--- src/rtl/rv32i_fetch_unit_pkg.sv ---
`default_nettype none
// ---------------------------------------------------------------------------
// rv32i_fetch_unit_pkg : shared types and constants for the rv32i fetch stage
// Revision: 1.0
// ---------------------------------------------------------------------------
package rv32i_fetch_unit_pkg;

  typedef enum logic [1:0] {
    BRANCH_NONE     = 2'd0,
    BRANCH_RELATIVE = 2'd1,
    BRANCH_ABSOLUTE = 2'd2
  } branch_type_e;

  typedef enum logic [2:0] {
    IDLE  = 3'd0,
    REQ   = 3'd1,
    WAIT  = 3'd2,
    DRAIN = 3'd3,
    HOLD  = 3'd4,
    FAULT = 3'd5
  } fetch_state_e;

  localparam int unsigned INST_BYTES = 4;

  function automatic logic is_misaligned(input logic [31:0] i_addr);
    return i_addr[1:0] != 2'b00;
  endfunction

endpackage
`default_nettype wire

--- src/rtl/rv32i_fetch_unit_if.sv ---
`default_nettype none
// ---------------------------------------------------------------------------
// rv32i_fetch_unit_if : execute-outcome, imem and decode buses of fetch
// Revision: 1.0
// ---------------------------------------------------------------------------
interface rv32i_fetch_unit_if;
  import rv32i_fetch_unit_pkg::*;

  logic         ex_valid;
  branch_type_e ex_branch_type;
  logic [31:0]  ex_pc;
  logic [31:0]  ex_imm;
  logic [31:0]  ex_target;

  logic         imem_req_valid;
  logic         imem_req_ready;
  logic [31:0]  imem_req_addr;
  logic         imem_resp_valid;
  logic [31:0]  imem_resp_data;

  logic         inst_valid;
  logic         inst_ready;
  logic [31:0]  inst_pc;
  logic [31:0]  inst_data;

  logic         fault;

  modport master (
    input  ex_valid, ex_branch_type, ex_pc, ex_imm, ex_target,
    input  imem_req_ready, imem_resp_valid, imem_resp_data, inst_ready,
    output imem_req_valid, imem_req_addr, inst_valid, inst_pc, inst_data, fault
  );

  modport slave (
    output ex_valid, ex_branch_type, ex_pc, ex_imm, ex_target,
    output imem_req_ready, imem_resp_valid, imem_resp_data, inst_ready,
    input  imem_req_valid, imem_req_addr, inst_valid, inst_pc, inst_data, fault
  );

endinterface
`default_nettype wire

--- src/rtl/rv32i_fetch_target.sv ---
`default_nettype none
// ---------------------------------------------------------------------------
// rv32i_fetch_target : resolves redirect target and alignment from execute
// Revision: 1.0
// ---------------------------------------------------------------------------
module rv32i_fetch_target
  import rv32i_fetch_unit_pkg::*;
(
  input  branch_type_e i_branch_type,
  input  logic [31:0]  i_ex_pc,
  input  logic [31:0]  i_ex_imm,
  input  logic [31:0]  i_ex_target,
  output logic         o_redirect,
  output logic [31:0]  o_target,
  output logic         o_misaligned
);

  always_comb begin
    o_redirect = 1'b0;
    o_target   = 32'h0;
    case (i_branch_type)
      BRANCH_RELATIVE: begin
        o_redirect = 1'b1;
        o_target   = i_ex_pc + i_ex_imm;
      end
      BRANCH_ABSOLUTE: begin
        o_redirect = 1'b1;
        o_target   = i_ex_target;
      end
      default: ;
    endcase
  end

  assign o_misaligned = o_redirect && is_misaligned(o_target);

endmodule
`default_nettype wire

--- src/rtl/rv32i_fetch_unit.sv ---
`default_nettype none
// ---------------------------------------------------------------------------
// rv32i_fetch_unit : single-outstanding instruction fetch with PC redirect
// Revision: 1.0
// ---------------------------------------------------------------------------
module rv32i_fetch_unit
  import rv32i_fetch_unit_pkg::*;
#(
  parameter logic [31:0] RESET_PC = 32'h0000_0000
) (
  input  logic               clk,
  input  logic               reset_n,
  rv32i_fetch_unit_if.master bus
);

  fetch_state_e r_state;
  fetch_state_e w_state_nxt;
  logic [31:0]  r_pc;
  logic [31:0]  w_pc_nxt;
  logic         r_fault;
  logic [31:0]  r_buf_pc;
  logic [31:0]  r_buf_data;

  logic         w_redirect_raw;
  logic [31:0]  w_target;
  logic         w_misaligned;
  logic         w_redirect;
  logic         w_capture;
  logic         w_req_valid;
  logic         w_inst_valid;
  logic         w_req_hs;

  rv32i_fetch_target u_target (
    .i_branch_type (bus.ex_branch_type),
    .i_ex_pc       (bus.ex_pc),
    .i_ex_imm      (bus.ex_imm),
    .i_ex_target   (bus.ex_target),
    .o_redirect    (w_redirect_raw),
    .o_target      (w_target),
    .o_misaligned  (w_misaligned)
  );

  assign w_redirect = bus.ex_valid && w_redirect_raw;
  assign w_req_hs   = w_req_valid && bus.imem_req_ready;

  always_ff @(posedge clk) begin
    if (!reset_n) begin
      r_state    <= IDLE;
      r_pc       <= RESET_PC;
      r_fault    <= 1'b0;
      r_buf_pc   <= 32'h0;
      r_buf_data <= 32'h0;
    end else begin
      r_state <= w_state_nxt;
      r_pc    <= w_pc_nxt;
      if (w_state_nxt == FAULT) begin
        r_fault <= 1'b1;
      end
      if (w_capture) begin
        r_buf_pc   <= r_pc;
        r_buf_data <= bus.imem_resp_data;
      end
    end
  end

  always_comb begin
    w_state_nxt  = r_state;
    w_pc_nxt     = r_pc;
    w_capture    = 1'b0;
    w_req_valid  = 1'b0;
    w_inst_valid = 1'b0;
    case (r_state)
      IDLE: w_state_nxt = REQ;
      REQ: begin
        w_req_valid = 1'b1;
        if (w_redirect) begin
          if (w_misaligned) begin
            w_state_nxt = FAULT;
          end else begin
            w_pc_nxt    = w_target;
            // An accepted request still owes a response that must be drained
            w_state_nxt = bus.imem_req_ready ? DRAIN : REQ;
          end
        end else if (bus.imem_req_ready) begin
          w_state_nxt = WAIT;
        end
      end
      WAIT: begin
        if (w_redirect) begin
          if (w_misaligned) begin
            w_state_nxt = FAULT;
          end else begin
            w_pc_nxt    = w_target;
            w_state_nxt = bus.imem_resp_valid ? REQ : DRAIN;
          end
        end else if (bus.imem_resp_valid) begin
          w_capture   = 1'b1;
          w_state_nxt = HOLD;
        end
      end
      DRAIN: begin
        if (w_redirect && w_misaligned) begin
          w_state_nxt = FAULT;
        end else begin
          if (w_redirect) begin
            w_pc_nxt = w_target;
          end
          // The owed response can coincide with a redirect; leaving then avoids waiting forever
          if (bus.imem_resp_valid) begin
            w_state_nxt = REQ;
          end
        end
      end
      HOLD: begin
        w_inst_valid = 1'b1;
        if (w_redirect) begin
          if (w_misaligned) begin
            w_state_nxt = FAULT;
          end else begin
            w_pc_nxt    = w_target;
            w_state_nxt = REQ;
          end
        end else if (bus.inst_ready) begin
          w_pc_nxt    = r_pc + 32'(INST_BYTES);
          w_state_nxt = REQ;
        end
      end
      FAULT: w_state_nxt = FAULT;
      default: w_state_nxt = IDLE;
    endcase
  end

  assign bus.imem_req_valid = w_req_valid;
  assign bus.imem_req_addr  = r_pc;
  assign bus.inst_valid     = w_inst_valid;
  assign bus.inst_pc        = r_buf_pc;
  assign bus.inst_data      = r_buf_data;
  assign bus.fault          = r_fault;

endmodule
`default_nettype wire
--- src/flat_wrapper.sv ---
// flat-port wrapper written by rule: the top's interface ports become plain ports
module rv32i_fetch_unit_flat import rv32i_fetch_unit_pkg::*;
#(
  parameter logic [31:0] RESET_PC = 32'h0000_0000
)
  (clk, reset_n, bus_ex_valid, bus_ex_branch_type, bus_ex_pc, bus_ex_imm, bus_ex_target, bus_imem_req_ready, bus_imem_resp_valid, bus_imem_resp_data, bus_inst_ready, bus_imem_req_valid, bus_imem_req_addr, bus_inst_valid, bus_inst_pc, bus_inst_data, bus_fault);
  rv32i_fetch_unit_if bus_i ();
  input  logic clk;
  input  logic reset_n;
  input wire logic [$bits(bus_i.ex_valid)-1:0] bus_ex_valid;
  input wire logic [$bits(bus_i.ex_branch_type)-1:0] bus_ex_branch_type;
  input wire logic [$bits(bus_i.ex_pc)-1:0] bus_ex_pc;
  input wire logic [$bits(bus_i.ex_imm)-1:0] bus_ex_imm;
  input wire logic [$bits(bus_i.ex_target)-1:0] bus_ex_target;
  input wire logic [$bits(bus_i.imem_req_ready)-1:0] bus_imem_req_ready;
  input wire logic [$bits(bus_i.imem_resp_valid)-1:0] bus_imem_resp_valid;
  input wire logic [$bits(bus_i.imem_resp_data)-1:0] bus_imem_resp_data;
  input wire logic [$bits(bus_i.inst_ready)-1:0] bus_inst_ready;
  output wire logic [$bits(bus_i.imem_req_valid)-1:0] bus_imem_req_valid;
  output wire logic [$bits(bus_i.imem_req_addr)-1:0] bus_imem_req_addr;
  output wire logic [$bits(bus_i.inst_valid)-1:0] bus_inst_valid;
  output wire logic [$bits(bus_i.inst_pc)-1:0] bus_inst_pc;
  output wire logic [$bits(bus_i.inst_data)-1:0] bus_inst_data;
  output wire logic [$bits(bus_i.fault)-1:0] bus_fault;
  assign bus_i.ex_valid = bus_ex_valid;
  assign bus_i.ex_branch_type = bus_ex_branch_type;
  assign bus_i.ex_pc = bus_ex_pc;
  assign bus_i.ex_imm = bus_ex_imm;
  assign bus_i.ex_target = bus_ex_target;
  assign bus_i.imem_req_ready = bus_imem_req_ready;
  assign bus_i.imem_resp_valid = bus_imem_resp_valid;
  assign bus_i.imem_resp_data = bus_imem_resp_data;
  assign bus_i.inst_ready = bus_inst_ready;
  assign bus_imem_req_valid = bus_i.imem_req_valid;
  assign bus_imem_req_addr = bus_i.imem_req_addr;
  assign bus_inst_valid = bus_i.inst_valid;
  assign bus_inst_pc = bus_i.inst_pc;
  assign bus_inst_data = bus_i.inst_data;
  assign bus_fault = bus_i.fault;
  rv32i_fetch_unit #(.RESET_PC(RESET_PC)) u_core (.clk(clk), .reset_n(reset_n), .bus(bus_i));
endmodule
--- config.mk ---
export PLATFORM = ihp-sg13g2
export DESIGN_NAME = rv32i_fetch_unit_flat
export DESIGN_NICKNAME = d
export VERILOG_FILES = /design/src/rtl/rv32i_fetch_unit_pkg.sv /design/src/rtl/rv32i_fetch_unit_if.sv /design/src/rtl/rv32i_fetch_target.sv /design/src/rtl/rv32i_fetch_unit.sv /design/src/flat_wrapper.sv
export SDC_FILE = /design/constraint.sdc
export NUM_CORES = 1
export LEC_CHECK = 0
export ABC_AREA = 1
export BUFFER_PORTS_ARGS = -buffer_cell sg13g2_buf_2
export CELL_PAD_IN_SITES_DETAIL_PLACEMENT = 1
export CELL_PAD_IN_SITES_GLOBAL_PLACEMENT = 1
export CORE_MARGIN = 20
export CORE_UTILIZATION = 30
export DETAILED_ROUTE_END_ITERATION = 10
export PLACE_DENSITY_LB_ADDON = 0.1
export SLEW_MARGIN = 5
export SYNTH_ARGS = -nofsm -noshare
export SYNTH_HDL_FRONTEND = slang
export SYNTH_SLANG_ARGS = --single-unit
--- constraint.sdc ---
create_clock -name clk -period 9.2 [get_ports clk]
set_input_delay 1.84 -clock clk [delete_from_list [all_inputs] [get_ports clk]]
set_output_delay 1.84 -clock clk [all_outputs]
set_load 0.01 [all_outputs]
--- ihp-sg13g2_excerpts/config.mk ---
# Some lines of ihp-sg13g2/config.mk
# The design's config.mk overrides what is set with ?=.
export DONT_USE_CELLS += \
sg13g2_lgcp_1 \
sg13g2_sighold \
sg13g2_slgcp_1 \
sg13g2_dfrbp_2
export MIN_ROUTING_LAYER    ?= Metal2
export MAX_ROUTING_LAYER    ?= Metal5
--- ihp-sg13g2_excerpts/tech.lef ---
# Some lines of ihp-sg13g2/lef/sg13g2_tech.lef
LAYER Metal1
  TYPE ROUTING ;
  DIRECTION HORIZONTAL ;
  PITCH 0.42 ;
  WIDTH 0.16 ;
END Metal1
LAYER Metal2
  TYPE ROUTING ;
  DIRECTION VERTICAL ;
  PITCH 0.48 ;
  WIDTH 0.20 ;
END Metal2
LAYER Metal3
  TYPE ROUTING ;
  DIRECTION HORIZONTAL ;
  PITCH 0.42 ;
  WIDTH 0.20 ;
END Metal3
LAYER Metal4
  TYPE ROUTING ;
  DIRECTION VERTICAL ;
  PITCH 0.48 ;
  WIDTH 0.20 ;
END Metal4
LAYER Metal5
  TYPE ROUTING ;
  DIRECTION HORIZONTAL ;
  PITCH 0.42 ;
  WIDTH 0.20 ;
END Metal5
# Some lines of ihp-sg13g2/lef/sg13g2_stdcell.lef
SITE CoreSite
  CLASS CORE ;
  SIZE 0.48 BY 3.78 ;
END CoreSite
--- ihp-sg13g2_excerpts/setRC.tcl ---
# Some lines of ihp-sg13g2/setRC.tcl
# Resistance in kohm and capacitance in pF, per um of wire. Final timing uses extracted values instead.
set_layer_rc -layer Metal2 -resistance 2.53519E-03 -capacitance 1.69121E-04
set_layer_rc -layer Metal3 -resistance 1.54329E-03 -capacitance 1.82832E-04
set_layer_rc -layer Metal4 -resistance 6.31424E-04 -capacitance 1.66454E-04
set_layer_rc -layer Metal5 -resistance 6.84051E-04 -capacitance 8.57431E-05
set_wire_rc -signal -resistance 2.07259E-03 -capacitance 1.73072E-04
set_wire_rc -clock -resistance 2.48603E-03 -capacitance 1.44812E-04
--- ihp-sg13g2_excerpts/cells.lib ---
/* An excerpt, not the whole library; the values are those that the flow read. It holds, for a
   selection of cell families, the type with the most instances after synthesis (run 1). Some cells
   of the worst setup path after synthesis (run 1) are included. Delay tables are given for some
   arcs of that path, cut to the rows and columns near its slews and loads. Further tables are
   examples, with their first few index points only. Everything else is left out. */
/* ihp-sg13g2/lib/sg13g2_stdcell_typ_1p20V_25C.lib */
library (sg13g2_stdcell_typ_1p20V_25C) {
  delay_model : table_lookup;
  capacitive_load_unit (1,pf);
  leakage_power_unit : "1pW";
  time_unit : "1ns";
  voltage_unit : "1V";
  nom_temperature : 25;
  nom_voltage : 1.2;
  operating_conditions (sg13g2_stdcell_typ_1p20V_25C) {
    process : 1;
    temperature : 25;
    voltage : 1.2;
  }
  power_lut_template (POWER_7x7ds1) {
    variable_1 : input_transition_time;
    variable_2 : total_output_net_capacitance;
  }
  lu_table_template (TIMING_DELAY_7x7ds1) {
    variable_1 : input_net_transition;
    variable_2 : total_output_net_capacitance;
  }
  power_lut_template (passive_POWER_7x1ds1) {
    variable_1 : input_transition_time;
  }
  cell (sg13g2_a21oi_1) {
    area : 9.072;
    cell_leakage_power : 114.477;
    pin (Y) {
      direction : "output";
      function : "!((A1*A2)+B1)";
    }
    pin (A1) {
      direction : "input";
      capacitance : 0.00301392;
    }
    pin (A2) {
      direction : "input";
      capacitance : 0.00304949;
    }
    pin (B1) {
      direction : "input";
      capacitance : 0.00287829;
    }
  }
  cell (sg13g2_a21oi_2) {
    area : 14.5152;
    pin (Y) {
      direction : "output";
      function : "!((A1*A2)+B1)";
      timing () {
        related_pin : "A1";
        timing_sense : negative_unate;
        timing_type : combinational;
        cell_rise (TIMING_DELAY_7x7ds1) {
          index_1 ("0.0186, 0.0966");
          index_2 ("0.001, 0.0468");
          values ( \
            "0.0426892, 0.17852", \
            "0.0672979, 0.210893" \
          );
        }
      }
    }
    pin (A1) {
      direction : "input";
      capacitance : 0.00581304;
    }
    pin (A2) {
      direction : "input";
      capacitance : 0.00608028;
    }
    pin (B1) {
      direction : "input";
      capacitance : 0.00564011;
    }
  }
  cell (sg13g2_dfrbpq_1) {
    area : 48.9888;
    cell_leakage_power : 510.516;
    pin (Q) {
      direction : "output";
      function : "IQ";
    }
    pin (CLK) {
      direction : "input";
      capacitance : 0.00276968;
      internal_power () {
        rise_power (passive_POWER_7x1ds1) {
          index_1 ("0.0186, 0.0966, 0.174");
          values ( \
            "0.0110468, 0.0106605, 0.0106869" \
          );
        }
      }
    }
    pin (D) {
      direction : "input";
      capacitance : 0.00141962;
    }
    pin (RESET_B) {
      direction : "input";
      capacitance : 0.00508666;
    }
    ff (IQ,IQN) {
      clear : "RESET_B'";
      clocked_on : "CLK";
      next_state : "D";
    }
  }
  cell (sg13g2_inv_1) {
    area : 5.4432;
    cell_leakage_power : 63.0032;
    pin (Y) {
      direction : "output";
      function : "!(A)";
    }
    pin (A) {
      direction : "input";
      capacitance : 0.00286745;
    }
  }
  cell (sg13g2_nand2_1) {
    area : 7.2576;
    cell_leakage_power : 81.2456;
    pin (Y) {
      direction : "output";
      function : "!(A*B)";
    }
    pin (A) {
      direction : "input";
      capacitance : 0.00288593;
    }
    pin (B) {
      direction : "input";
      capacitance : 0.00297812;
    }
  }
  cell (sg13g2_nand2_2) {
    area : 10.8864;
    pin (Y) {
      direction : "output";
      function : "!(A*B)";
      timing () {
        related_pin : "B";
        timing_sense : negative_unate;
        timing_type : combinational;
        cell_fall (TIMING_DELAY_7x7ds1) {
          index_1 ("0.0186, 0.0966");
          index_2 ("0.001, 0.0468");
          values ( \
            "0.0335398, 0.133185", \
            "0.0573555, 0.170153" \
          );
        }
      }
    }
    pin (A) {
      direction : "input";
      capacitance : 0.00559162;
    }
    pin (B) {
      direction : "input";
      capacitance : 0.00571313;
    }
  }
  cell (sg13g2_nand3_1) {
    area : 9.072;
    pin (Y) {
      direction : "output";
      function : "!(A*B*C)";
      timing () {
        related_pin : "A";
        timing_sense : negative_unate;
        timing_type : combinational;
        cell_fall (TIMING_DELAY_7x7ds1) {
          index_1 ("0.0186, 0.0966");
          index_2 ("0.001, 0.0234");
          values ( \
            "0.0439296, 0.180243", \
            "0.0694206, 0.217081" \
          );
        }
      }
    }
    pin (A) {
      direction : "input";
      capacitance : 0.00287977;
    }
    pin (B) {
      direction : "input";
      capacitance : 0.00300949;
    }
    pin (C) {
      direction : "input";
      capacitance : 0.00297917;
    }
  }
  cell (sg13g2_o21ai_1) {
    area : 9.072;
    cell_leakage_power : 126.64;
    pin (Y) {
      direction : "output";
      function : "!((A1+A2)*B1)";
      timing () {
        related_pin : "A1";
        timing_sense : negative_unate;
        timing_type : combinational;
        cell_rise (TIMING_DELAY_7x7ds1) {
          index_1 ("0.0186, 0.0966, 0.174");
          index_2 ("0.001, 0.0234, 0.039");
          values ( \
            "0.0668415, 0.223627, 0.330984", \
            "0.0953483, 0.256032, 0.363672", \
            "0.113884, 0.283765, 0.391799" \
          );
        }
      }
      internal_power () {
        related_pin : "B1";
        rise_power (POWER_7x7ds1) {
          index_1 ("0.0186, 0.0966");
          index_2 ("0.001, 0.0234, 0.039");
          values ( \
            "0.00172614, 0.00224959, 0.00224182", \
            "0.00156982, 0.00200902, 0.00204874" \
          );
        }
      }
    }
    pin (A1) {
      direction : "input";
      capacitance : 0.00337155;
    }
    pin (A2) {
      direction : "input";
      capacitance : 0.0033406;
    }
    pin (B1) {
      direction : "input";
      capacitance : 0.00320963;
    }
  }
}
# Use of the excerpt's cells after synthesis (run 1)
[synth_cell_usage] cell_type="inv_1" count=157 total_area_um2=854.6
[synth_cell_usage] cell_type="o21ai_1" count=135 total_area_um2=1224.7
[synth_cell_usage] cell_type="nand2_1" count=125 total_area_um2=907.2
[synth_cell_usage] cell_type="a21oi_1" count=119 total_area_um2=1079.6
[synth_cell_usage] cell_type="dfrbpq_1" count=100 total_area_um2=4898.9
[synth_cell_usage] cell_type="nand3_1" count=34 total_area_um2=308.4
[synth_cell_usage] cell_type="nand2_2" count=24 total_area_um2=261.3
[synth_cell_usage] cell_type="a21oi_2" count=1 total_area_um2=14.5
[synth_cell_usage] cell_type="types not in the excerpt (20)" count=234 total_area_um2=2405.5
[synth_cell_usage] cell_type="total" count=929 total_area_um2=11954.7

# Worst setup path after synthesis (run 1), arc by arc
# Ideal clock, no wire load.
[synth_launch] path_type="input -> register" port_arrival_ns=1.8400
[synth_arcs] cell_type="nand2_2" pins="B->Y" edge_in_out="rise->fall" input_slew_ns=0.0000 load_pF=0.0061 cell_delay_ns=0.0386 out_arrival_ns=1.8786
[synth_arcs] cell_type="o21ai_1" pins="A1->Y" edge_in_out="fall->rise" input_slew_ns=0.0280 load_pF=0.0087 cell_delay_ns=0.1242 out_arrival_ns=2.0028
[synth_arcs] cell_type="nand2_2" pins="A->Y" edge_in_out="rise->fall" input_slew_ns=0.1215 load_pF=0.0116 cell_delay_ns=0.0822 out_arrival_ns=2.0850
[synth_arcs] cell_type="nand3_1" pins="A->Y" edge_in_out="fall->rise" input_slew_ns=0.0631 load_pF=0.0058 cell_delay_ns=0.0553 out_arrival_ns=2.1403
[synth_arcs] cell_type="nand3_1" pins="A->Y" edge_in_out="rise->fall" input_slew_ns=0.0507 load_pF=0.0111 cell_delay_ns=0.1178 out_arrival_ns=2.2581
[synth_arcs] cell_type="nand2_2" pins="A->Y" edge_in_out="fall->rise" input_slew_ns=0.1172 load_pF=0.0059 cell_delay_ns=0.0517 out_arrival_ns=2.3098
[synth_arcs] cell_type="nand3_1" pins="A->Y" edge_in_out="rise->fall" input_slew_ns=0.0409 load_pF=0.0083 cell_delay_ns=0.0970 out_arrival_ns=2.4068
[synth_arcs] cell_type="nand2_2" pins="A->Y" edge_in_out="fall->rise" input_slew_ns=0.0970 load_pF=0.0059 cell_delay_ns=0.0487 out_arrival_ns=2.4555
[synth_arcs] cell_type="nand3_1" pins="A->Y" edge_in_out="rise->fall" input_slew_ns=0.0378 load_pF=0.0139 cell_delay_ns=0.1304 out_arrival_ns=2.5859
[synth_arcs] cell_type="nand2_2" pins="A->Y" edge_in_out="fall->rise" input_slew_ns=0.1381 load_pF=0.0059 cell_delay_ns=0.0549 out_arrival_ns=2.6408
[synth_arcs] cell_type="nand3_1" pins="A->Y" edge_in_out="rise->fall" input_slew_ns=0.0441 load_pF=0.0083 cell_delay_ns=0.0982 out_arrival_ns=2.7389
[synth_arcs] cell_type="nand2_2" pins="A->Y" edge_in_out="fall->rise" input_slew_ns=0.0970 load_pF=0.0059 cell_delay_ns=0.0487 out_arrival_ns=2.7876
[synth_arcs] cell_type="(+14 left out)"
[synth_arcs] cell_type="nand3_1" pins="A->Y" edge_in_out="rise->fall" input_slew_ns=0.0374 load_pF=0.0112 cell_delay_ns=0.1133 out_arrival_ns=3.9776
[synth_arcs] cell_type="nand2_2" pins="A->Y" edge_in_out="fall->rise" input_slew_ns=0.1170 load_pF=0.0088 cell_delay_ns=0.0579 out_arrival_ns=4.0355
[synth_arcs] cell_type="nand3_1" pins="A->Y" edge_in_out="rise->fall" input_slew_ns=0.0463 load_pF=0.0055 cell_delay_ns=0.0812 out_arrival_ns=4.1166
[synth_arcs] cell_type="nand2_2" pins="A->Y" edge_in_out="fall->rise" input_slew_ns=0.0738 load_pF=0.0116 cell_delay_ns=0.0528 out_arrival_ns=4.1695
[synth_arcs] cell_type="nand2_2" pins="A->Y" edge_in_out="rise->fall" input_slew_ns=0.0437 load_pF=0.0083 cell_delay_ns=0.0517 out_arrival_ns=4.2212
[synth_arcs] cell_type="nand2_2" pins="A->Y" edge_in_out="fall->rise" input_slew_ns=0.0415 load_pF=0.0086 cell_delay_ns=0.0380 out_arrival_ns=4.2592
[synth_arcs] cell_type="nand2_2" pins="A->Y" edge_in_out="rise->fall" input_slew_ns=0.0332 load_pF=0.0055 cell_delay_ns=0.0420 out_arrival_ns=4.3012
[synth_arcs] cell_type="nand2_2" pins="A->Y" edge_in_out="fall->rise" input_slew_ns=0.0319 load_pF=0.0029 cell_delay_ns=0.0266 out_arrival_ns=4.3277
[synth_arcs] cell_type="nand3_1" pins="A->Y" edge_in_out="rise->fall" input_slew_ns=0.0294 load_pF=0.0028 cell_delay_ns=0.0588 out_arrival_ns=4.3865
[synth_arcs] cell_type="nand2_1" pins="A->Y" edge_in_out="fall->rise" input_slew_ns=0.0523 load_pF=0.0057 cell_delay_ns=0.0472 out_arrival_ns=4.4337
[synth_arcs] cell_type="nand2_2" pins="A->Y" edge_in_out="rise->fall" input_slew_ns=0.0421 load_pF=0.0059 cell_delay_ns=0.0454 out_arrival_ns=4.4791
[synth_arcs] cell_type="a21oi_2" pins="A1->Y" edge_in_out="fall->rise" input_slew_ns=0.0344 load_pF=0.0014 cell_delay_ns=0.0489 out_arrival_ns=4.5280
[synth_capture] arrival_ns=4.5280 t_required_ns=9.0780 setup_slack_ns=4.5500

==> metrics.log, run 1 <==
[metrics] TAP cells: 0
[metrics] Tot Pwr: 1.20 mW
[metrics] most used flip-flop cell after synthesis: sg13g2_dfrbpq_1
[metrics] TritonCTS buffer count: 17
[metrics] most frequent cells after synthesis: 157 x sg13g2_inv_1, 135 x sg13g2_o21ai_1, 125 x sg13g2_nand2_1
[metrics] x dimension of the die: 240 µm
[metrics] worst voltage drop across the vdd grid: 0.000995 V
[metrics] max-capacitance violation count: 0
[metrics] final hold viol count: 0
[metrics] largest net degree at the start of global routing: 17
[metrics] count of distinct cell types in the synthesized netlist: 28
[metrics] run status: complete, but fails checks
[metrics] antenna violation net count after detailed routing: 0
[metrics] Port Buf Inserts: 234
[metrics] Resize count post-CTS: 0
[metrics] endpoint type of the worst setup path: flop
[metrics] violations in the final reports: max-fanout violations
[metrics] final setup skew: 0.00451 ns
[metrics] sum of negative setup slack: 0 ns
[metrics] wl on Metal2: 15,400 µm
[metrics] final setup violation count: 0
[metrics] number of max-fanout violations in the final report: 1
[metrics] category of the critical setup timing path: in -> reg
[metrics] chip height: 240 µm
[metrics] share of final-layout standard cells stronger than drive strength 1: 0.239
[metrics] post-detail-place hpwl: 28,300 µm
[metrics] worst min path class: reg -> reg
[metrics] via count: 6,821
[metrics] Power Dens Cells: 76.7 nW/µm²
[metrics] source of the worst hold timing path: u_core.bus.inst_data[21]$_SDFFE_PN0P_
[metrics] starting density of the core: 0.305
[metrics] r2r startpoint: u_core.bus.imem_req_addr[2]$_SDFFE_PN0P_
[metrics] Reg clk slew, reported paths: 0.03 ns
[metrics] Critical Path AT: 5.01 ns
[metrics] post-synthesis instance area: 12,000 µm²
[metrics] layout overhead on the synthesized area: 30.6%
[metrics] share of the synthesized area in the top cell type: 0.410
[metrics] Highest Clock Rate: 207 MHz
[metrics] kind of start point of the critical path: primary input
[metrics] Min-Delay Path Depth: 2
[metrics] filler cell count in the final layout: 2,996
[metrics] level count of the clock H-tree: 4
[metrics] global-route wire length before repair: 49,500 µm
[metrics] antenna violations before repair: 0
[metrics] number of buffers inserted for hold repair after clock tree synthesis: 0
[metrics] Data required, critical path: 9.38 ns
[metrics] length of routed Metal3 wiring: 17,500 µm
[metrics] antenna diode instance count: 0
[metrics] placer's final routability congestion estimate: 0.570
[metrics] routed length per placed instance: 25.2 µm
[metrics] TritonCTS clock tree: done
[metrics] leakage power: 1410 nW
[metrics] maximum net fanout on the critical path: 4
[metrics] total congestion overflow after global routing: 0
[metrics] num rows: 52
[metrics] Tmin final: 4.83 ns
[metrics] flip-flop and latch count after synthesis: 100
[metrics] placeable core region: 39,200 µm²
[metrics] root buffer cell: sg13g2_buf_8
[metrics] most common cell in the netlist: sg13g2_inv_1
[metrics] R2R Path End: u_core.bus.imem_req_addr[31]$_SDFFE_PN0P_
[metrics] slowest stage cell on the critical path: sg13g2_nand3_1
[metrics] clock sink total: 100
[metrics] global router's overall resource usage: 0.0747
[metrics] Warnings, synthesis: 1
[metrics] Register-to-Register Path Depth: 52
[metrics] fin nets: 1,432
[metrics] Slew Limit Headroom: 0.863
[metrics] cell count after synthesis: 929
[metrics] DRC violation total after the first TritonRoute iteration: 317
[metrics] RSZ-0062 raised after global routing: false
[metrics] clock latency at the later pin of the worst-skew pair: 0.30 ns
[metrics] Final Max Tran Viols: 0
[metrics] final worst-path cycle share: 0.525
[metrics] Worst path most repeated cell: sg13g2_nand2_2
[metrics] mean number of vias per cell: 5.22
[metrics] Synth area leader: sg13g2_dfrbpq_1
[metrics] longest individual stage delay on the worst path: 0.15 ns
[metrics] DRC violations left: 0
[metrics] mean area per synthesized cell: 12.9 µm²
[metrics] sink of the worst hold path: u_core.bus.inst_data[21]$_SDFFE_PN0P_
[metrics] Die Outline Area: 57,400 µm²
[metrics] Total Routed Length: 32,900 µm
[metrics] postcts setup bufs: 0
[metrics] iteration count of the initial detailed-routing pass: 4
[metrics] maximum clock insertion buffer count: 2
[metrics] number of global-route vias before repair: 7,557
[metrics] worst setup slack for register-to-register paths: 5.52 ns
[metrics] cell types occupying the most area after synthesis: sg13g2_dfrbpq_1 41%, sg13g2_o21ai_1 10%, sg13g2_a21oi_1 9.0%, sg13g2_nand2_1 7.6%, sg13g2_inv_1 7.1%
[metrics] total I/O pin count: 235
[metrics] transition time of the tightest slew-check pin: 0.343 ns
[metrics] Seq/Total Area, Yosys: 0.410
[metrics] Metal4 wire len: 98 µm
[power breakdown]
part / total (mW) / internal [mW] / switching, mW
clock network: 0.403 / 0.264 / 0.138
logic: 0.167 / 0.0635 / 0.104
registers: 0.628 / 0.615 / 0.0124
total: 1.20 / 0.943 / 0.254
[cells in the final DEF, fill, tap and decap left out, types with 11 or more instances in the layout]
cell and instances:
sg13g2_buf_2 234, sg13g2_buf_16 16, sg13g2_or2_1 13, sg13g2_nand3_1 34
sg13g2_nor2_2 16, sg13g2_xor2_1 18, sg13g2_buf_1 63, sg13g2_o21ai_1 135
sg13g2_nand2_2 24, sg13g2_nand2_1 125, sg13g2_tiehi 100, sg13g2_nor2_1 40
sg13g2_a21oi_1 119, sg13g2_a22oi_1 11, sg13g2_inv_1 169, sg13g2_dfrbpq_1 100
sg13g2_a221oi_1 31, sg13g2_inv_2 19
[layer usage]
metal	GRT usage	share of wire	up-vias
Metal5	0	0	-
Metal4	0	0.0030	0
Metal3	0.143	0.53	34
Metal2	0.157	0.47	3032
Metal1	-	-	3755
[state kept, by name (all words and copies together) (netlist names)]
register and cells:
u_core.bus.inst_pc 32, u_core.bus.inst_data 32, u_core.bus.imem_req_addr 32, u_core.r_state 3, u_core.bus.fault 1
[logic make-up after synthesis]
group | Yosys count | share of synthesized area
other | 1 | 0.000607
flip-flops | 100 | 0.410
XOR/XNOR | 23 | 0.0279
AND/OR/NAND/NOR | 277 | 0.192
AO/OA/AOI/OAI | 303 | 0.248
buffers and inverters | 225 | 0.122
[cell type report]
cell class	instances	area [µm²]	area share
Inverter	177	1000	0.0643
Sequential cell	100	4900	0.314
Multi-Input combinational cell	603	5590	0.358
Timing Repair Buffer	297	2580	0.165
Clock inverter	12	65.3	0.00418
Tie cell	100	726	0.0465
Clock buffer	17	749	0.0480
[worst max path at each step]
stage                  from                                        end  slack (ns)  cells after the start
6_report       bus_ex_pc[0]  u_core.bus.imem_req_addr[31]$_SDFFE_PN0P_        4.37                     39
5_1_grt        bus_ex_pc[0]  u_core.bus.imem_req_addr[31]$_SDFFE_PN0P_        3.90                     39
4_1_cts        bus_ex_pc[0]  u_core.bus.imem_req_addr[31]$_SDFFE_PN0P_        4.36                     39
3_5_place_dp   bus_ex_pc[0]  u_core.bus.imem_req_addr[31]$_SDFFE_PN0P_        4.04                     39
3_3_place_gp   bus_ex_pc[0]  u_core.bus.imem_req_addr[31]$_SDFFE_PN0P_        4.18                     39
2_1_floorplan  bus_ex_pc[0]  u_core.bus.imem_req_addr[31]$_SDFFE_PN0P_        4.55                     38
[worst max-delay path, delay by kind of cell]
kind	cells	cell delay, ns
buffers and inverters	1	0.06
AOI/OAI and AO/OA	2	0.20
and+or+nand+nor	36	2.93
[metrics by stage]
stage          setup slack (ns)  instance area [µm²]  hold WS (ns)  std cells  utilization
6_report                   4.37                15600         0.284       1306        0.399
5_1_grt                    3.90                15600         0.298       1306        0.399
4_1_cts                    4.36                15600         0.286       1306        0.399
3_5_place_dp               4.04                14800         0.277       1277        0.378
3_3_place_gp               4.18                14800         0.275       1277        0.378
2_1_floorplan              4.55                12700         0.287       1028            -
Power figures use the tool's default switching activity.
==> run 2, diff against run 1 <==
==> constraint.sdc (replaced) <==
create_clock -name clk -period 4.19 [get_ports clk]
set_input_delay 0.838 -clock clk [delete_from_list [all_inputs] [get_ports clk]]
set_output_delay 0.838 -clock clk [all_outputs]
set_load 0.01 [all_outputs]
==> run 2 against run 1 <==
The run still ends with max-fanout violations unresolved. First-iteration DRC count fell by 16%. Design area rose by 0.17%. Total power rose by 120%. Flip-flop and latch count did not move. Sequential share of layout area fell by 0.055 points. Non-clock buffer count rose by 2. Die area did not move. Via count rose by 0.34%. Combinational power rose by 120%. Global-route usage rose by 0.17 points. Sequential power rose by 120%. Clock-buffer cell count did not move. Critical path type unchanged. Largest power group unchanged. Highest routed layer unchanged.
==> metrics.log, run 2 (synthesis gave the netlist of run 1 again) <==
[metrics] clock sink total: 100 (unchanged)
[metrics] TritonCTS buffer count: 17 (unchanged)
[metrics] most common cell after layout, fill and taps aside: sg13g2_buf_2
[metrics] Slew Limit Headroom: 0.794 (-0.0689)
[metrics] Critical Path AT: 3.95 ns (-1.06 ns)
[metrics] final setup violation count: 0 (unchanged)
[metrics] TAP cells: 0 (unchanged)
[metrics] Highest Clock Rate: 265 MHz
[metrics] run status: complete, but fails checks
[metrics] longest individual stage delay on the worst path: 0.15 ns (about the same)
[metrics] antenna diode instance count: 0 (unchanged)
[metrics] kind of start point of the critical path: primary input
[metrics] worst setup slack for register-to-register paths: 0.49 ns (-5.03 ns)
[metrics] sink of the worst hold path: u_core.bus.fault$_SDFFE_PN0P_
[metrics] via count: 6,844 (+0.34%)
[metrics] Worst path most repeated cell: sg13g2_nand2_2
[metrics] source of the worst hold timing path: u_core.bus.fault$_SDFFE_PN0P_
[metrics] Min-Delay Path Depth: 2 (unchanged)
[metrics] Critical Path Start: bus_ex_pc[0]
[metrics] final hold viol count: 0 (unchanged)
[metrics] max-capacitance violation count: 0 (unchanged)
[metrics] placer's final routability congestion estimate: 0.571 (+0.19%)
[metrics] worst voltage drop across the vdd grid: 0.00393 V (+300%)
[metrics] DRC violations left: 0 (unchanged)
[metrics] Post-Layout Cell Count: 1,308 (+0.15%)
[metrics] RSZ-0062 raised after global routing: false
[metrics] category of the critical setup timing path: in -> reg
[metrics] violations in the final reports: max-fanout violations
[metrics] maximum clock insertion buffer count: 2 (unchanged)
[metrics] routed length per placed instance: 25.7 µm (+1.7%)
[metrics] level count of the clock H-tree: 4 (unchanged)
[metrics] Port Buf Inserts: 234 (unchanged)
[metrics] Final Max Tran Viols: 0 (unchanged)
[metrics] starting density of the core: 0.305 (unchanged)
[metrics] post-place setup slack: 0.0715 ns (-3.97 ns)
[metrics] final hold slack: 0.283 ns (-0.00129 ns)
[metrics] post-placement cell count: 1,277 (unchanged)
[metrics] TritonCTS clock tree: done
[metrics] clock latency at the later pin of the worst-skew pair: 0.30 ns (about the same)
[metrics] Register-to-Register Path Depth: 52 (unchanged)
[metrics] root buffer cell: sg13g2_buf_8
[metrics] placeable core region: 39,200 µm² (unchanged)
[metrics] transition time of the tightest slew-check pin: 0.516 ns (+0.173 ns)
[metrics] largest net degree at the start of global routing: 17 (unchanged)
[metrics] commonest cells after routing, fill and taps aside: 237 x sg13g2_buf_2, 169 x sg13g2_inv_1, 135 x sg13g2_o21ai_1, 125 x sg13g2_nand2_1, 119 x sg13g2_a21oi_1
[metrics] worst min path class: reg -> reg
[metrics] number of max-fanout violations in the final report: 1 (unchanged)
[metrics] Tmin final: 3.78 ns
[metrics] DRC violation total after the first TritonRoute iteration: 267 (-16%)
[metrics] number of global-route vias before repair: 7,467 (-1.2%)
[metrics] R2R Path End: u_core.bus.imem_req_addr[31]$_SDFFE_PN0P_
[metrics] final worst-path cycle share: 0.901
[metrics] total congestion overflow after global routing: 0 (unchanged)
[metrics] iteration count of the initial detailed-routing pass: 6 (+2)
[metrics] share of final-layout standard cells stronger than drive strength 1: 0.242 (+0.00269)
[metrics] final core utilization: 0.399 (+0.000695)
[metrics] Tot Pwr: 2.63 mW (+120%)
[metrics] r2r startpoint: u_core.bus.imem_req_addr[2]$_SDFFE_PN0P_
[metrics] maximum net fanout on the critical path: 4 (unchanged)
[metrics] post-detail-place hpwl: 28,600 µm (+0.94%)
[metrics] total I/O pin count: 235 (unchanged)
[metrics] num rows: 52 (unchanged)
[metrics] Data required, critical path: 4.36 ns (-5.02 ns)
[metrics] mean number of vias per cell: 5.23 (+0.18%)
[metrics] endpoint type of the worst setup path: flop
[metrics] sum of negative setup slack: 0 ns (unchanged)
[metrics] leakage power: 1420 nW (+0.38%)
[metrics] Reg clk slew, reported paths: 0.03 ns (about the same)
[metrics] cell area after layout: 15,600 µm² (+0.17%)
[metrics] fin nets: 1,434 (+0.14%)
[metrics] Post-DP Area: 14,800 µm² (about the same)
[metrics] chip height: 240 µm (unchanged)
[metrics] Total Routed Length: 33,600 µm (+1.8%)
[metrics] Die Outline Area: 57,400 µm² (unchanged)
[metrics] global-route wire length before repair: 50,500 µm (+1.9%)
[metrics] layout overhead on the synthesized area: 30.8%
[metrics] number of buffers inserted for hold repair after clock tree synthesis: 0 (unchanged)
[metrics] Power Dens Cells: 168 nW/µm² (+120%)
[metrics] slowest stage cell on the critical path: sg13g2_nand3_1
[metrics] antenna violation net count after detailed routing: 0 (unchanged)
[metrics] final setup skew: 0.00645 ns (+0.00194 ns)
[metrics] global router's overall resource usage: 0.0765 (+0.00171)
[metrics] antenna violations before repair: 0 (unchanged)
[metrics] worst setup margin: 0.413 ns (-3.96 ns)
[metrics] x dimension of the die: 240 µm (unchanged)
run 2: worst max-delay path by stage:
stage / to / slack (ns) / depth (start not counted)
floorplan: u_core.bus.imem_req_addr[31]$_SDFFE_PN0P_ / 0.54 / 38
global placement: u_core.bus.imem_req_addr[31]$_SDFFE_PN0P_ / 0.23 / 39
detailed placement: u_core.bus.imem_req_addr[31]$_SDFFE_PN0P_ / 0.07 / 39
CTS: u_core.bus.imem_req_addr[31]$_SDFFE_PN0P_ / 0.38 / 39
global route: u_core.bus.imem_req_addr[31]$_SDFFE_PN0P_ / 0.009 / 39
finish: u_core.bus.imem_req_addr[31]$_SDFFE_PN0P_ / 0.41 / 39
run 2: final cells by class:
type,count,area (µm²)
clock buffer,17,749
sequential,100,4900
timing repair buffer,299,2610
multi-input combinational,603,5590
fill,2983,23500
clock inverter,12,65.3
tie,100,726
inverter,177,1000
run 2: what timing repair did:
action | in CTS | in global routing
setup buffers | 0 | 2
setup endpoints to repair | 0 | 1
gates resized for setup | 0 | 0
run 2: routing by layer:
layer   up-vias  wire [µm]  global-route usage
Metal1     3763          -                   -
Metal2     3057      15900               0.164
Metal3       24      17500               0.143
Metal4        0        171                   0
Metal5        -          0                   0
run 2: worst max-delay path: cells and delay by family:
| kind | cells | cell delay (ns) |
|---|---|---|
| AO/OA/AOI/OAI | 2 | 0.20 |
| buffers and inverters | 1 | 0.06 |
| AND/OR/NAND/NOR | 36 | 2.86 |
run 2: report_power, final:
group / switching [mW] / internal, mW
clock network: 0.304 / 0.580
registers: 0.0278 / 1.35
logic: 0.228 / 0.141
==> run 3, diff against run 2 <==
--- a/config.mk
+++ b/config.mk
@@ -5,7 +5,6 @@
 export SDC_FILE = /design/constraint.sdc
 export NUM_CORES = 1
 export LEC_CHECK = 0
-export ABC_AREA = 1
 export BUFFER_PORTS_ARGS = -buffer_cell sg13g2_buf_2
 export CELL_PAD_IN_SITES_DETAIL_PLACEMENT = 1
 export CELL_PAD_IN_SITES_GLOBAL_PLACEMENT = 1
==> run 3 against run 2 <==
The flow still finishes with violations (max-fanout violations). Synthesized area increased by 7.7%. First-iteration DRC count down 10%. Worst setup slack better by 0.74 ns. Synthesized cell count fell by 4.8%. Total power down 1.7%. Die area increased by 6.4%. Clock-buffer cell count is the same. Largest cell class unchanged. Largest power group unchanged.
==> metrics.log, run 3 <==
[metrics] Tot Pwr: 2.59 mW (-1.7%)
[metrics] endpoint type of the worst setup path: flop
[metrics] maximum net fanout on the critical path: 6 (+2)
[metrics] final worst-path cycle share: 0.725 (-0.177)
[metrics] RSZ-0062 raised after global routing: false
[metrics] mean number of vias per cell: 5.52 (+5.5%)
[metrics] antenna diode instance count: 0 (unchanged)
[metrics] post-synthesis instance area: 12,900 µm² (+7.7%)
[metrics] Post-DP Area: 15,600 µm² (+5.1%)
[metrics] post-place setup slack: 0.804 ns (+0.733 ns)
[metrics] final hold slack: 0.288 ns (+0.00542 ns)
[metrics] multi-input gate area in the final layout: 7230 µm² (+29%)
[metrics] placeable core region: 42,200 µm² (+7.8%)
[metrics] root buffer cell: sg13g2_buf_8
[metrics] worst voltage drop across the vdd grid: 0.00152 V (-61%)
[metrics] antenna violation net count after detailed routing: 0 (unchanged)
[metrics] clock latency at the later pin of the worst-skew pair: 0.30 ns (about the same)
[metrics] iteration count of the initial detailed-routing pass: 4 (-2)
[metrics] most common cell after layout, fill and taps aside: sg13g2_buf_2
[metrics] run status: complete, but fails checks
[metrics] largest net degree at the start of global routing: 17 (unchanged)
[metrics] Warnings, synthesis: 1 (unchanged)
[metrics] TritonCTS buffer count: 17 (unchanged)
[metrics] violations in the final reports: max-fanout violations
[metrics] Data required, critical path: 4.37 ns (about the same)
[metrics] Highest Clock Rate: 329 MHz (+24%)
[metrics] Final Max Tran Viols: 0 (unchanged)
[metrics] maximum clock insertion buffer count: 2 (unchanged)
[metrics] post-placement cell count: 1,203 (-5.8%)
[metrics] Storage cell area: 4900 µm² (unchanged)
[metrics] kind of start point of the critical path: primary input
[metrics] number of global-route vias before repair: 7,484 (+0.23%)
[metrics] mean area per synthesized cell: 14.6 µm² (+13%)
[metrics] TritonCTS clock tree: done
[metrics] final setup skew: 0.00881 ns (+0.00236 ns)
[metrics] share of the synthesized area in the top cell type: 0.380 (-0.0294)
[metrics] transition time of the tightest slew-check pin: 0.547 ns (+0.0313 ns)
[metrics] worst min path class: reg -> reg
[metrics] share of final-layout standard cells stronger than drive strength 1: 0.214 (-0.0273)
[metrics] DRC violations left: 0 (unchanged)
[metrics] most common cell in the netlist: sg13g2_dfrbpq_1
[metrics] number of buffers inserted for hold repair after clock tree synthesis: 0 (unchanged)
[metrics] routed length per placed instance: 29.8 µm (+16%)
[metrics] number of max-fanout violations in the final report: 1 (unchanged)
[metrics] antenna violations before repair: 0 (unchanged)
[metrics] final core utilization: 0.388 (-0.0116)
[metrics] cell types occupying the most area after synthesis: sg13g2_dfrbpq_1 38%, sg13g2_mux2_1 9.4%, sg13g2_and2_1 5.9%, sg13g2_o21ai_1 5.5%, sg13g2_xnor2_1 5.4%
[metrics] leakage power: 1590 nW (+12%)
[metrics] Port Buf Inserts: 234 (unchanged)
[metrics] fin nets: 1,358 (-5.3%)
[metrics] commonest cells after routing, fill and taps aside: 234 x sg13g2_buf_2, 100 x sg13g2_dfrbpq_1, 100 x sg13g2_tiehi, 90 x sg13g2_nor2_1, 84 x sg13g2_and2_1
[metrics] level count of the clock H-tree: 4 (unchanged)
[metrics] Die Outline Area: 61,100 µm² (+6.4%)
[metrics] Synth area leader: sg13g2_dfrbpq_1
[metrics] sum of negative setup slack: 0 ns (unchanged)
[metrics] DRC violation total after the first TritonRoute iteration: 240 (-10%)
[metrics] Seq/Total Area, Yosys: 0.380 (-0.0294)
[metrics] cell area after layout: 16,400 µm² (+4.7%)
[metrics] category of the critical setup timing path: in -> reg
[metrics] max-capacitance violation count: 0 (unchanged)
[metrics] Resize count post-CTS: 0 (unchanged)
[metrics] chip height: 247 µm (+3.2%)
[metrics] postcts setup bufs: 0 (unchanged)
[metrics] Slew Limit Headroom: 0.782 (-0.0125)
[metrics] cell count after synthesis: 884 (-4.8%)
[metrics] num rows: 54 (+3.8%)
[metrics] worst setup margin: 1.15 ns (+0.740 ns)
[metrics] placer's final routability congestion estimate: 0.554 (-3.1%)
[metrics] Power Dens Cells: 158 nW/µm² (-6.1%)
[metrics] global router's overall resource usage: 0.0785 (+0.00200)
[metrics] final setup violation count: 0 (unchanged)
[metrics] Post-Layout Cell Count: 1,232 (-5.8%)
[metrics] flip-flop and latch count after synthesis: 100 (unchanged)
[metrics] total I/O pin count: 235 (unchanged)
[metrics] clock sink total: 100 (unchanged)
[metrics] TAP cells: 0 (unchanged)
[metrics] starting density of the core: 0.305 (-0.000354)
[metrics] Reg clk slew, reported paths: 0.03 ns (about the same)
[metrics] final hold viol count: 0 (unchanged)
[metrics] most used flip-flop cell after synthesis: sg13g2_dfrbpq_1
[metrics] Tmin final: 3.04 ns (-0.740 ns)
[metrics] post-detail-place hpwl: 30,900 µm (+8.2%)
[metrics] via count: 6,799 (-0.66%)
[metrics] x dimension of the die: 247 µm (+3.2%)
[metrics] Total Routed Length: 36,700 µm (+9.4%)
[metrics] total congestion overflow after global routing: 0 (unchanged)
[metrics] layout overhead on the synthesized area: 27.2%
[metrics] count of distinct cell types in the synthesized netlist: 34 (+21%)
[metrics] most frequent cells after synthesis: 100 x sg13g2_dfrbpq_1, 90 x sg13g2_nor2_1, 84 x sg13g2_and2_1
[metrics] global-route wire length before repair: 54,300 µm (+7.6%)
[metrics] filler cell count in the final layout: 3,109 (+4.2%)
[metrics] Critical Path AT: 3.22 ns (-0.73 ns)
[run 3: cell count changes in the layout (fill, tap and decap cells not counted), sizes merged, moves of 57 or more]
cell   change
mux2      +67
inv      -150
o21ai     -57
a21oi     -69
and2      +79
nand2     -84
[run 3: final cells by class]
cell class                      count  share of cell area
Multi-Input combinational cell    683               0.442
Sequential cell                   100               0.299
Timing Repair Buffer              293               0.156
Clock buffer                       17              0.0458
Tie cell                          100              0.0443
Inverter                           27             0.00897
Clock inverter                     12             0.00399
[run 3: kinds of logic after synthesis]
family,Yosys count,synth area share
other cells,1,0.000564
flops,100,0.380
simple gates,349,0.235
mux,67,0.0944
compound gates,207,0.165
xor+xnor,60,0.0676
buf+inv,100,0.0573
[run 3: layer usage]
layer   global-route usage  wire length [µm]  part of all wire  up-vias
Metal4                   0               598             0.016        0
Metal1                   -                 -                 -     3706
Metal2               0.175             17600              0.48     3053
Metal3               0.142             18600              0.51       40
Metal5                   0                 0                 0        -
[run 3: final timing paths]
path,start,end,slack [ns],cells past startpoint
hold reg to reg,u_core.bus.fault$_SDFFE_PN0P_,u_core.bus.fault$_SDFFE_PN0P_,0.29,2
setup reg to reg,u_core.bus.imem_req_addr[2]$_SDFFE_PN0P_,u_core.bus.imem_req_addr[30]$_SDFFE_PN0P_,2.02,11
hold / removal,u_core.bus.fault$_SDFFE_PN0P_,u_core.bus.fault$_SDFFE_PN0P_,0.29,2
setup / recovery,bus_ex_imm[1],u_core.bus.imem_req_addr[30]$_SDFFE_PN0P_,1.15,12
[run 3: power by group]
group          internal [mW]  switching [mW]
logic                  0.148           0.217
registers               1.32          0.0179
clock network          0.580           0.305
[run 3: critical path, cell delays in order]
cell	delay (ns)
sg13g2_buf_2	0.07
sg13g2_nor2_2	0.06
sg13g2_o21ai_1	0.17
sg13g2_a221oi_1	0.37
sg13g2_o21ai_1	0.32
sg13g2_o21ai_1	0.36
sg13g2_o21ai_1	0.14
sg13g2_a221oi_1	0.41
sg13g2_nor4_1	0.15
sg13g2_nor3_2	0.12
sg13g2_mux2_1	0.17
sg13g2_nand2b_1	0.04
